`src/rtl/tnn_neuron_scheduler.sv`:
```
// ---------------------------------------------------------------------------
// tnn_neuron_scheduler
//
// Shares one serial neuron unit between NREQ requesters. A round-robin
// arbiter picks a requester in IDLE. Its six W-bit operands a..f are then
// accumulated one per cycle: a, b into pos_acc and c..f into neg_acc. The
// strict comparison pos_acc > neg_acc is returned with the requester index.
//
// Ports
//   clk         rising-edge clock
//   rst         asynchronous active-high reset
//   req_valid   per-requester evaluation request
//   req_ready   per-requester grant, one-hot or zero, only in IDLE
//   req_data    requester i owns [i*6W +: 6W], operands a..f LSB first
//   resp_valid  result available (RESP state)
//   resp_ready  consumer accepts result
//   resp_id     index of the requester owning the result
//   resp_out    neuron decision bit
//   busy        high in every state except IDLE
// ---------------------------------------------------------------------------
module tnn_neuron_scheduler #(
   parameter int unsigned NREQ = 4,
   parameter int unsigned W    = 3
) (
   input  logic                    clk,
   input  logic                    rst,
   input  logic [NREQ-1:0]         req_valid,
   output logic [NREQ-1:0]         req_ready,
   input  logic [NREQ*6*W-1:0]     req_data,
   output logic                    resp_valid,
   input  logic                    resp_ready,
   output logic [$clog2(NREQ)-1:0] resp_id,
   output logic                    resp_out,
   output logic                    busy
);

   localparam int unsigned IdW = $clog2(NREQ);
   localparam int unsigned DW  = 6 * W;

   typedef enum logic [1:0] {StIdle, StAccum, StCmp, StResp} state_e;

   state_e         state_q, state_d;
   logic [2:0]     cnt_q, cnt_d;
   logic [IdW-1:0] ptr_q, ptr_d;
   logic [IdW-1:0] id_q, id_d;
   logic [DW-1:0]  data_q, data_d;
   logic [W:0]     pos_q, pos_d;
   logic [W+1:0]   neg_q, neg_d;
   logic [IdW-1:0] rid_q, rid_d;
   logic           rout_q, rout_d;

   logic [NREQ-1:0] grant;
   logic [IdW-1:0]  grant_idx;
   logic            grant_vld;
   logic [W-1:0]    op;

   // Round-robin search upward from ptr_q with wrap-around.
   always_comb begin
      grant     = '0;
      grant_idx = '0;
      grant_vld = 1'b0;
      for (int unsigned k = 0; k < NREQ; k++) begin
         int unsigned idx;
         idx = 32'(ptr_q) + k;
         if (idx >= NREQ) idx = idx - NREQ;
         if (!grant_vld && req_valid[idx]) begin
            grant_vld = 1'b1;
            grant_idx = IdW'(idx);
         end
      end
      if (grant_vld) grant[grant_idx] = 1'b1;
   end

   // Grant is only visible in IDLE and is forced low while rst is held.
   assign req_ready  = (state_q == StIdle && !rst) ? grant : '0;
   assign busy       = (state_q != StIdle);
   assign resp_valid = (state_q == StResp);
   assign resp_id    = rid_q;
   assign resp_out   = rout_q;

   always_comb begin
      state_d = state_q;
      cnt_d   = cnt_q;
      ptr_d   = ptr_q;
      id_d    = id_q;
      data_d  = data_q;
      pos_d   = pos_q;
      neg_d   = neg_q;
      rid_d   = rid_q;
      rout_d  = rout_q;
      op      = data_q[cnt_q*W +: W];

      case (state_q)
         StIdle: begin
            if (grant_vld) begin
               data_d  = req_data[grant_idx*DW +: DW];
               id_d    = grant_idx;
               ptr_d   = (grant_idx == IdW'(NREQ - 1)) ? '0 : grant_idx + IdW'(1);
               pos_d   = '0;
               neg_d   = '0;
               cnt_d   = '0;
               state_d = StAccum;
            end
         end
         StAccum: begin
            // Operands a, b feed the positive side; c..f the negative side.
            if (cnt_q < 3'd2) pos_d = pos_q + {1'b0, op};
            else              neg_d = neg_q + {2'b00, op};
            if (cnt_q == 3'd5) state_d = StCmp;
            else               cnt_d   = cnt_q + 3'd1;
         end
         StCmp: begin
            rout_d  = ({1'b0, pos_q} > neg_q);
            rid_d   = id_q;
            state_d = StResp;
         end
         StResp: begin
            if (resp_ready) state_d = StIdle;
         end
         default: state_d = StIdle;
      endcase
   end

   always_ff @(posedge clk or posedge rst) begin
      if (rst) begin
         state_q <= StIdle;
         cnt_q   <= '0;
         ptr_q   <= '0;
         id_q    <= '0;
         data_q  <= '0;
         pos_q   <= '0;
         neg_q   <= '0;
         rid_q   <= '0;
         rout_q  <= 1'b0;
      end else begin
         state_q <= state_d;
         cnt_q   <= cnt_d;
         ptr_q   <= ptr_d;
         id_q    <= id_d;
         data_q  <= data_d;
         pos_q   <= pos_d;
         neg_q   <= neg_d;
         rid_q   <= rid_d;
         rout_q  <= rout_d;
      end
   end

endmodule

```
`config.mk`:
```
export PLATFORM = ihp-sg13g2
export DESIGN_NAME = tnn_neuron_scheduler
export DESIGN_NICKNAME = d
export VERILOG_FILES = /design/src/rtl/tnn_neuron_scheduler.sv
export SDC_FILE = /design/constraint.sdc
export NUM_CORES = 1
export LEC_CHECK = 0
export ABC_AREA = 1
export BUFFER_PORTS_ARGS = -buffer_cell sg13g2_buf_2
export CORE_MARGIN = 20
export CORE_UTILIZATION = 55
export DETAILED_ROUTE_END_ITERATION = 16
export PLACE_DENSITY_LB_ADDON = 0.05
export SLEW_MARGIN = 20
export SYNTH_ARGS = -nofsm -noshare
export SYNTH_HDL_FRONTEND = slang
export SYNTH_SLANG_ARGS = --single-unit
export TNS_END_PERCENT = 20
```
`constraint.sdc`:
```
create_clock -name clk -period 1.7 [get_ports clk]
set_input_delay 0.085 -clock clk [delete_from_list [all_inputs] [get_ports clk]]
set_output_delay 0.085 -clock clk [all_outputs]
set_load 0.05 [all_outputs]
```
==> results of run 1 <==
## synth_stat cells (3+ instances only)
library cell	count	area (um^2)
buf_2	5	45.4
nand2_1	76	552
inv_1	40	218
xnor2_1	3	43.5
a22oi_1	3	32.5
nor3_1	6	54.4
nor2_1	54	392
nand3b_1	3	38.1
nor2b_1	41	372
nand3_1	70	635
a21oi_2	7	102
nor2_2	6	65.3
a21oi_1	22	200
nand2_2	6	65.3
dfrbpq_1	39	1910
nand2b_1	10	90.7
o21ai_1	16	145
buf_1	6	43.5
## layout make-up
cell class,count,share of cell area [%]
multi-input cells,331,44.4
flip-flops and latches,39,29.0
repair buffers,139,20.7
inverters,43,3.82
clock buffers,9,1.98
clock inverters,1,0.0825
## cells by family after synthesis
| group | count (synthesis) |
|---|---|
| AND/OR/NAND/NOR | 276 |
| XOR/XNOR | 4 |
| flip-flops | 39 |
| multiplexers | 2 |
| AO/OA/AOI/OAI | 49 |
| buffers and inverters | 58 |
## metrics by stage
step / hold WS [ns] / setup TNS (ns) / utilization [%]
after floorplan: 0.242 / 0 / -
after global placement: 0.288 / 0 / 67.3
after detailed placement: 0.291 / 0 / 67.3
after CTS: 0.0918 / 0 / 69.2
after global routing: 0.110 / -0.939 / 71.7
final: 0.0985 / 0 / 71.7
## routing by layer
| metal | routed length [um] | vias up |
|---|---|---|
| Metal1 | - | 1680 |
| Metal2 | 6460 | 1365 |
| Metal3 | 5020 | 68 |
| Metal4 | 374 | 2 |
| Metal5 | 5 | - |
## final timing paths
kind                                  from           end  slack [ns]
worst max-delay path              ptr_q[0]  req_ready[1]        0.04
max in group asynchronous              rst      ptr_q[1]        0.97
worst max register to register    ptr_q[0]     data_q[2]        0.08
worst min-delay path            resp_ready    state_q[1]         0.1
min in group asynchronous              rst    data_q[14]        0.19
worst min register to register    pos_q[3]      pos_q[3]        0.30
## worst register-to-register path, stage delays in order, from the launching register on
cell	delay, ns
dfrbpq_2	0.19
buf_8	0.09
buf_1	0.08
xor2_1	0.10
nor2_1	0.09
nor2_2	0.06
nand3_1	0.04
nand2_1	0.07
nand2_1	0.07
nand2_2	0.09
buf_1	0.09
nor2_2	0.15
buf_4	0.19
nand2_2	0.05
nand3_1	0.04
nor2b_1	0.04
nor2_1	0.06
## state kept, by name, indices dropped and copies added (netlist names)
name and cells:
data_q 18, pos_q 4, state_q 2, resp_id 2
ptr_q 2, neg_q 5, resp_out 1, cnt_q 3
id_q 2
## what timing repair did
item,in CTS,in global routing
resized for setup,5,22
hold buffers,0,0
endpoints found under the setup margin,3,22
setup buffers,1,12
pin swaps,1,9
==> results.py, run 1 <==
metrics = {
    "setup_path": {
        "crit_path_max_incr_delay_ns": 0.19,
        "path_buf_inv": 6,
        "crit_chain": "buf_8 > buf_1 > xor2_1 > nor2_1 > nor2_2 > nand3_1 > nand2_1 > nand2_1 > nand2_2 > buf_8 > buf_16 > buf_16 > nor3_2 > buf_8",
        "cp_top_family": "simple AND/OR/NAND/NOR gates",
        "cpMaxStageDelayCell": "dfrbpq_2",
        "endpoint_kind": "primary output",
        "path_depth": 14,
        "critPathMostFrequentCell": "buf_8",
        "required_ns": 1.62,
        "crit_type": "flip-flop to primary output",
        "crit_path_start_kind": "flip-flop",
        "cp_max_fo": 8,
        "cp.arrival_ns": 1.58,
        "worst-r2r-cell-count": 16,
    },
    "synth": {
        "yosysUniqueCellTypes": 29,
        "yosysSeqAreaShare_pct": 36.3,
        "synth_compound_area_share_pct": 9.35,
        "ys_ff_latch": 39,
        "syn_nets": 507,
        "netlist_area_um2": 5260,
        "synth_comb_area_leader": "simple AND/OR/NAND/NOR gates",
        "yosys_warnings": 1,
        "ys.flop_type": "dfrbpq_1",
        "netlist_instances": 428,
        "synth-xor-area-share_pct": 1.10,
        "synthMuxAreaShare_pct": 0.690,
        "synthSimpleGateAreaFrac_pct": 44.0,
        "syn_avg_cell_area_um2": 12.3,
    },
    "grt": {
        "grt-ovfl-total": 0,
        "grt_max_degree": 9,
        "use_metal3_pct": 12.8,
        "grt_pass1_vias": 3146,
        "track_usage_pct": 8.43,
        "busiest_layer": "Metal2",
        "antenna_found_initial": 0,
        "grt_first_pass_wirelength_um": 18600,
        "grt_util_metal4_pct": 0.123,
        "grtUsagemetal2_pct": 21.9,
    },
    "status": {
        "status": "finished clean",
    },
    "placement": {
        "io_buffers": 87,
        "place_congestion": 0.566,
        "post-dp-hpwl_um": 9570,
        "place_ws_ns": 0.0358,
        "placed_cells": 539,
        "place_area_um2": 6200,
    },
    "clocking": {
        "cts_root_buf": "buf_4",
        "clock_path_buffers": 2,
        "htreeDepth": 3,
        "cts_inserted_buffers": 9,
        "clk_pin_slew_ns": 0.04,
        "cts_tree": "done",
        "clk_latency_ns": 0.22,
        "cts_sinks": 39,
    },
    "layout": {
        "ff_latch_area_um2": 1910,
        "fillers": 488,
        "n_antenna_cell": 0,
        "nets": 642,
        "area_growth_pct": 25.5,
        "design_area_um2": 6600,
        "final_cells": 562,
        "layout_commonest_cell": "buf_2",
        "layout_common_cells": "89 x buf_2, 71 x nand2_1, 70 x nand3_1",
        "multi_input_area_um2": 2930,
        "layout-drive-gt1-share_pct": 25.3,
    },
    "drt": {
        "drc": 0,
        "via_count": 3115,
        "first_iter_violations": 144,
        "drt_wl_total_um": 11900,
        "vias_per_cell": 5.54,
        "route.antenna.remaining_nets": 0,
        "firstDrtPassIters": 4,
        "wl_per_cell_um": 21.1,
    },
    "min_path": {
        "hold_class": "input port to flip-flop",
        "min_path_cells": 4,
    },
    "sta": {
        "finalSetupViolCount": 0,
        "grt_setup_unrepaired": "yes",
        "fin_ws_ns": 0.0357,
        "hold_violations": 0,
        "drv_fanout": 0,
        "period_needed_ns": 1.66,
        "fmax_ghz": 0.601,
        "maxSlewViolCount": 0,
        "fin_crit_sh_pct": 97.9,
        "worst_pin_slew_ns": 0.229,
        "skew_ns": 0.00588,
        "slew_headroom_pct": 90.8,
    },
    "floorplan": {
        "start_util_pct": 57.1,
        "die_width_um": 138,
        "n_tap_cell": 0,
        "dieArea_um2": 19000,
        "die_y_um": 138,
        "num_io_pins": 88,
        "num_rows": 25,
        "core_um2": 9210,
    },
    "run": {
        "maxCapViolCount": 0,
    },
}
Power of run 1 is left out: the tool's default activity adds up to more than one toggle a clock period on the data nets, which glitch-free logic cannot reach.
==> run 2: changes to the inputs <==
--- a/config.mk
+++ b/config.mk
@@ -8,7 +8,7 @@
 export ABC_AREA = 1
 export BUFFER_PORTS_ARGS = -buffer_cell sg13g2_buf_2
 export CORE_MARGIN = 20
-export CORE_UTILIZATION = 55
+export CORE_UTILIZATION = 59
 export DETAILED_ROUTE_END_ITERATION = 16
 export PLACE_DENSITY_LB_ADDON = 0.05
 export SLEW_MARGIN = 20
==> constraint.sdc (replaced) <==
create_clock -name clk -period 2.1 [get_ports clk]
set_input_delay 0.105 -clock clk [delete_from_list [all_inputs] [get_ports clk]]
set_output_delay 0.105 -clock clk [all_outputs]
set_load 0.05 [all_outputs]
==> results.py, run 2 (synthesis results as in run 1) <==
metrics = {
    "sta": {
        "period_needed_ns": 1.88,
        "grt_setup_unrepaired": "no",
        "maxSlewViolCount": 0,
        "finalSetupViolCount": 0,
        "fmax_ghz": 0.531,
        "slew_headroom_pct": 88.3,
        "drv_fanout": 0,
        "skew_ns": 0.00596,
        "tns_ns": 0,
        "hold_violations": 0,
        "fin_crit_sh_pct": 89.6,
        "worst_pin_slew_ns": 0.293,
    },
    "status": {
        "status": "finished clean",
    },
    "drt": {
        "wl_metal4_um": 435,
        "drt_wl_total_um": 11500,
        "vias_per_cell": 5.52,
        "wl_per_cell_um": 21.1,
        "firstDrtPassIters": 4,
        "top_layer": "Metal4",
        "drc": 0,
        "via_count": 2997,
        "routed-wl-metal3_um": 4940,
        "route.antenna.remaining_nets": 0,
        "wl_metal2_um": 6110,
        "first_iter_violations": 154,
    },
    "layout": {
        "ff_latch_area_um2": 1910,
        "nets": 623,
        "fillers": 443,
        "layout_commonest_cell": "buf_2",
        "largest_register": "data_q",
        "top_regs": "data_q (18), neg_q (5), pos_q (4)",
        "area_growth_pct": 18.5,
        "layout-drive-gt1-share_pct": 22.3,
        "layout_common_cells": "87 x buf_2, 76 x nand2_1, 70 x nand3_1",
        "n_antenna_cell": 0,
        "multi_input_area_um2": 2900,
        "largest_reg_flops": 18,
    },
    "floorplan": {
        "dieArea_um2": 18100,
        "num_io_pins": 88,
        "die_width_um": 134,
        "start_util_pct": 61.6,
        "num_rows": 24,
        "die_y_um": 134,
        "n_tap_cell": 0,
        "core_um2": 8530,
    },
    "clocking": {
        "clk_latency_ns": 0.23,
        "cts_inserted_buffers": 9,
        "clock_path_buffers": 2,
        "postCtsSetupBuffers": 0,
        "clk_pin_slew_ns": 0.04,
        "cts_root_buf": "buf_4",
        "cts_tree": "done",
        "htreeDepth": 3,
        "cts_sinks": 39,
    },
    "setup_path": {
        "cpMaxStageDelayCell": "dfrbpq_2",
        "path_buf_inv": 4,
        "cp.arrival_ns": 1.78,
        "crit_path_start_kind": "flip-flop",
        "cp_max_fo": 8,
        "crit_type": "flip-flop to primary output",
        "crit_chain": "buf_1 > nand2_1 > o21ai_1 > nor2_2 > inv_2 > nor2_1 > nand2_1 > nor2b_2 > nor2b_2 > buf_1 > nand2_2 > nor2_1 > buf_2",
        "endpoint_kind": "primary output",
        "crit_path_max_incr_delay_ns": 0.25,
        "cp_top_family": "simple AND/OR/NAND/NOR gates",
        "required_ns": 2.00,
    },
    "grt": {
        "grt_max_degree": 9,
        "grt-ovfl-total": 0,
        "grt_first_pass_wirelength_um": 18400,
        "track_usage_pct": 9.09,
        "grt_pass1_vias": 3086,
        "antenna_found_initial": 0,
    },
    "placement": {
        "io_buffers": 87,
        "place_congestion": 0.562,
        "post-dp-hpwl_um": 9660,
    },
    "run": {
        "maxCapViolCount": 0,
    },
    "min_path": {
        "hold_class": "input port to flip-flop",
    },
}
[run 2: changes by cell type in the layout (fill, tap and decap cells not counted), sizes merged]
| cell | previous run | this run |
|---|---|---|
| buf | 148 | 129 |
[run 2: worst paths after layout]
| path | depth (start not counted) | start | slack (ns) | to |
|---|---|---|---|---|
| min reg2reg | 2 | id_q[0] | 0.29 | resp_id[0] |
| max | 13 | ptr_q[0] | 0.22 | req_ready[3] |
| max reg2reg | 15 | ptr_q[0] | 0.39 | data_q[3] |
| min in group asynchronous | 3 | rst | 0.33 | neg_q[2] |
| max in group asynchronous | 5 | rst | 1.27 | neg_q[1] |
| min | 4 | resp_ready | 0.11 | state_q[1] |
[run 2: final cells by class]
class	instances	share of cell area (%)
clock buffers	9	2.10
multi-input cells	331	46.6
flip-flops and latches	39	30.7
clock inverters	1	0.0874
repair buffers	120	16.5
inverters	43	4.02
[run 2: tightest hold or removal path, delay by kind of cell]
family	cells	cell delay (ns)
buffers and inverters	2	0.09
AND/OR/NAND/NOR	2	0.11
[run 2: per-stage QoR]
step | instance area, um^2 | utilization (%) | hold WS, ns | cells | worst slack (ns)
2_1_floorplan | 5260 | - | 0.262 | 428 | 0.399
3_3_place_gp | 6090 | 71.3 | 0.284 | 533 | 0.385
3_5_place_dp | 6090 | 71.3 | 0.285 | 533 | 0.330
4_1_cts | 6230 | 72.9 | 0.106 | 543 | 0.144
5_1_grt | 6230 | 73.0 | 0.107 | 543 | 0.0221
6_report | 6230 | 73.0 | 0.111 | 543 | 0.218
[run 2: timing repair]
item	4_1_cts	5_1_grt
gates resized for setup	0	1
setup endpoints to repair	0	3
hold buffers	0	0
[run 2: metal layers]
| layer | vias up | track usage (%) |
|---|---|---|
| Metal1 | 1642 | - |
| Metal2 | 1277 | 23.3 |
| Metal3 | 78 | 14.2 |
| Metal4 | 0 | 0 |
| Metal5 | - | 0 |
Power of run 2 is left out for the same reason.
==> run 3: changes to the inputs <==
--- a/config.mk
+++ b/config.mk
@@ -7,7 +7,6 @@
 export LEC_CHECK = 0
 export ABC_AREA = 1
 export BUFFER_PORTS_ARGS = -buffer_cell sg13g2_buf_2
-export CORE_MARGIN = 20
 export CORE_UTILIZATION = 59
 export DETAILED_ROUTE_END_ITERATION = 16
 export PLACE_DENSITY_LB_ADDON = 0.05
==> results.py, run 3 (synthesis results as in run 1) <==
metrics = {
    "layout": {
        "largest_register": "data_q",
        "fillers": 463,
        "layout_commonest_cell": "buf_2",
        "layout-drive-gt1-share_pct": 22.5,
        "layout_common_cells": "88 x buf_2, 76 x nand2_1, 70 x nand3_1",
        "area_growth_pct": 18.5,
        "final_cells": 543,
        "largest_reg_flops": 18,
        "n_antenna_cell": 0,
        "nets": 623,
        "top_regs": "data_q (18), neg_q (5), pos_q (4)",
    },
    "sta": {
        "fin_crit_sh_pct": 92.8,
        "fmax_ghz": 0.513,
        "slew_headroom_pct": 88.7,
        "fin_ws_ns": 0.152,
        "finalSetupViolCount": 0,
        "tns_ns": 0,
        "hold_violations": 0,
        "maxSlewViolCount": 0,
        "grt_setup_unrepaired": "no",
        "drv_fanout": 0,
        "skew_ns": 0.00683,
        "worst_pin_slew_ns": 0.284,
        "period_needed_ns": 1.95,
    },
    "setup_path": {
        "required_ns": 2.00,
        "crit_path_start_kind": "flip-flop",
        "crit_type": "flip-flop to primary output",
        "cpMaxStageDelayCell": "dfrbpq_2",
        "crit_chain": "buf_1 > o21ai_1 > nor2_2 > inv_2 > nor2_1 > nand2_1 > nor2b_2 > nor2b_2 > buf_1 > nand2_2 > nor2_1 > buf_2",
        "cp.arrival_ns": 1.84,
        "r2r_slack_ns": 0.30,
        "cp_max_fo": 7,
        "endpoint_kind": "primary output",
        "crit_path_max_incr_delay_ns": 0.26,
    },
    "run": {
        "maxCapViolCount": 0,
    },
    "min_path": {
        "hold_class": "input port to flip-flop",
    },
    "clocking": {
        "cts_tree": "done",
        "htreeDepth": 3,
        "clock_path_buffers": 2,
        "cts_sinks": 39,
        "clk_pin_slew_ns": 0.04,
        "cts_inserted_buffers": 9,
        "cts_root_buf": "buf_4",
        "clk_latency_ns": 0.22,
    },
    "floorplan": {
        "n_tap_cell": 0,
        "start_util_pct": 61.6,
        "num_io_pins": 88,
        "core_um2": 8530,
        "dieArea_um2": 16700,
        "die_y_um": 129,
        "num_rows": 24,
        "die_width_um": 129,
    },
    "placement": {
        "placed_cells": 533,
        "io_buffers": 87,
        "post-dp-hpwl_um": 9260,
        "place_ws_ns": 0.270,
        "place_congestion": 0.552,
    },
    "grt": {
        "grt_pass1_vias": 3060,
        "grt_max_degree": 9,
        "antenna_found_initial": 0,
        "grt-ovfl-total": 0,
        "track_usage_pct": 9.43,
        "grt_first_pass_wirelength_um": 17800,
    },
    "drt": {
        "routed-wl-metal3_um": 4800,
        "route.antenna.remaining_nets": 0,
        "drt_wl_total_um": 11100,
        "drc": 0,
        "first_iter_violations": 138,
        "via_count": 3004,
        "wl_metal2_um": 5970,
        "wl_per_cell_um": 20.4,
        "vias_per_cell": 5.53,
        "firstDrtPassIters": 4,
        "wl_metal4_um": 288,
    },
    "status": {
        "status": "finished clean",
    },
}
-- run 3: final timing paths --
kind                       startpoint      endpoint  cells past startpoint
hold reg to reg               id_q[0]       id_q[0]                      2
setup / recovery             ptr_q[0]  req_ready[3]                     12
max in group asynchronous         rst      pos_q[2]                      5
hold / removal             resp_ready    state_q[0]                      4
setup reg to reg             ptr_q[0]    data_q[17]                     14
min in group asynchronous         rst    data_q[17]                      2
-- run 3: through the flow --
step	cell area, um^2	util [%]	hold slack [ns]
floorplan	5260	-	0.262
global placement	6090	71.4	0.284
detailed placement	6090	71.4	0.291
CTS	6230	73.0	0.124
global route	6230	73.0	0.130
finish	6230	73.0	0.132
-- run 3: cell type report --
cell class / instances / area, um^2 / share of cell area, %
clock buffer: 9 / 131 / 2.10
clock inverter: 1 / 5.44 / 0.0874
inverter: 43 / 250 / 4.02
multi-input combinational: 331 / 2900 / 46.5
sequential: 39 / 1910 / 30.7
timing repair buffer: 120 / 1030 / 16.5
-- run 3: critical path, delay by kind of cell, from the launching register on --
| family | cells | cell delay (ns) |
|---|---|---|
| buffers and inverters | 4 | 0.55 |
| AO/OA/AOI/OAI | 1 | 0.13 |
| AND/OR/NAND/NOR | 7 | 0.68 |
| flip-flops | 1 | 0.26 |
-- run 3: what timing repair did --
action / in CTS / in global routing
endpoints found under the hold margin: 0 / 0
setup endpoints to repair: 0 / 3
hold buffers: 0 / 0
setup buffers: 0 / 0
gates resized for setup: 0 / 1
-- run 3: per-layer routing --
| metal | global-route usage [%] | part of all wire (%) | vias to the layer above |
|---|---|---|---|
| Metal5 | 0 | 0 | - |
| Metal1 | - | - | 1638 |
| Metal2 | 24.1 | 54 | 1296 |
| Metal4 | 0 | 2.6 | 0 |
| Metal3 | 14.7 | 43 | 70 |
Power of run 3 is left out for the same reason.
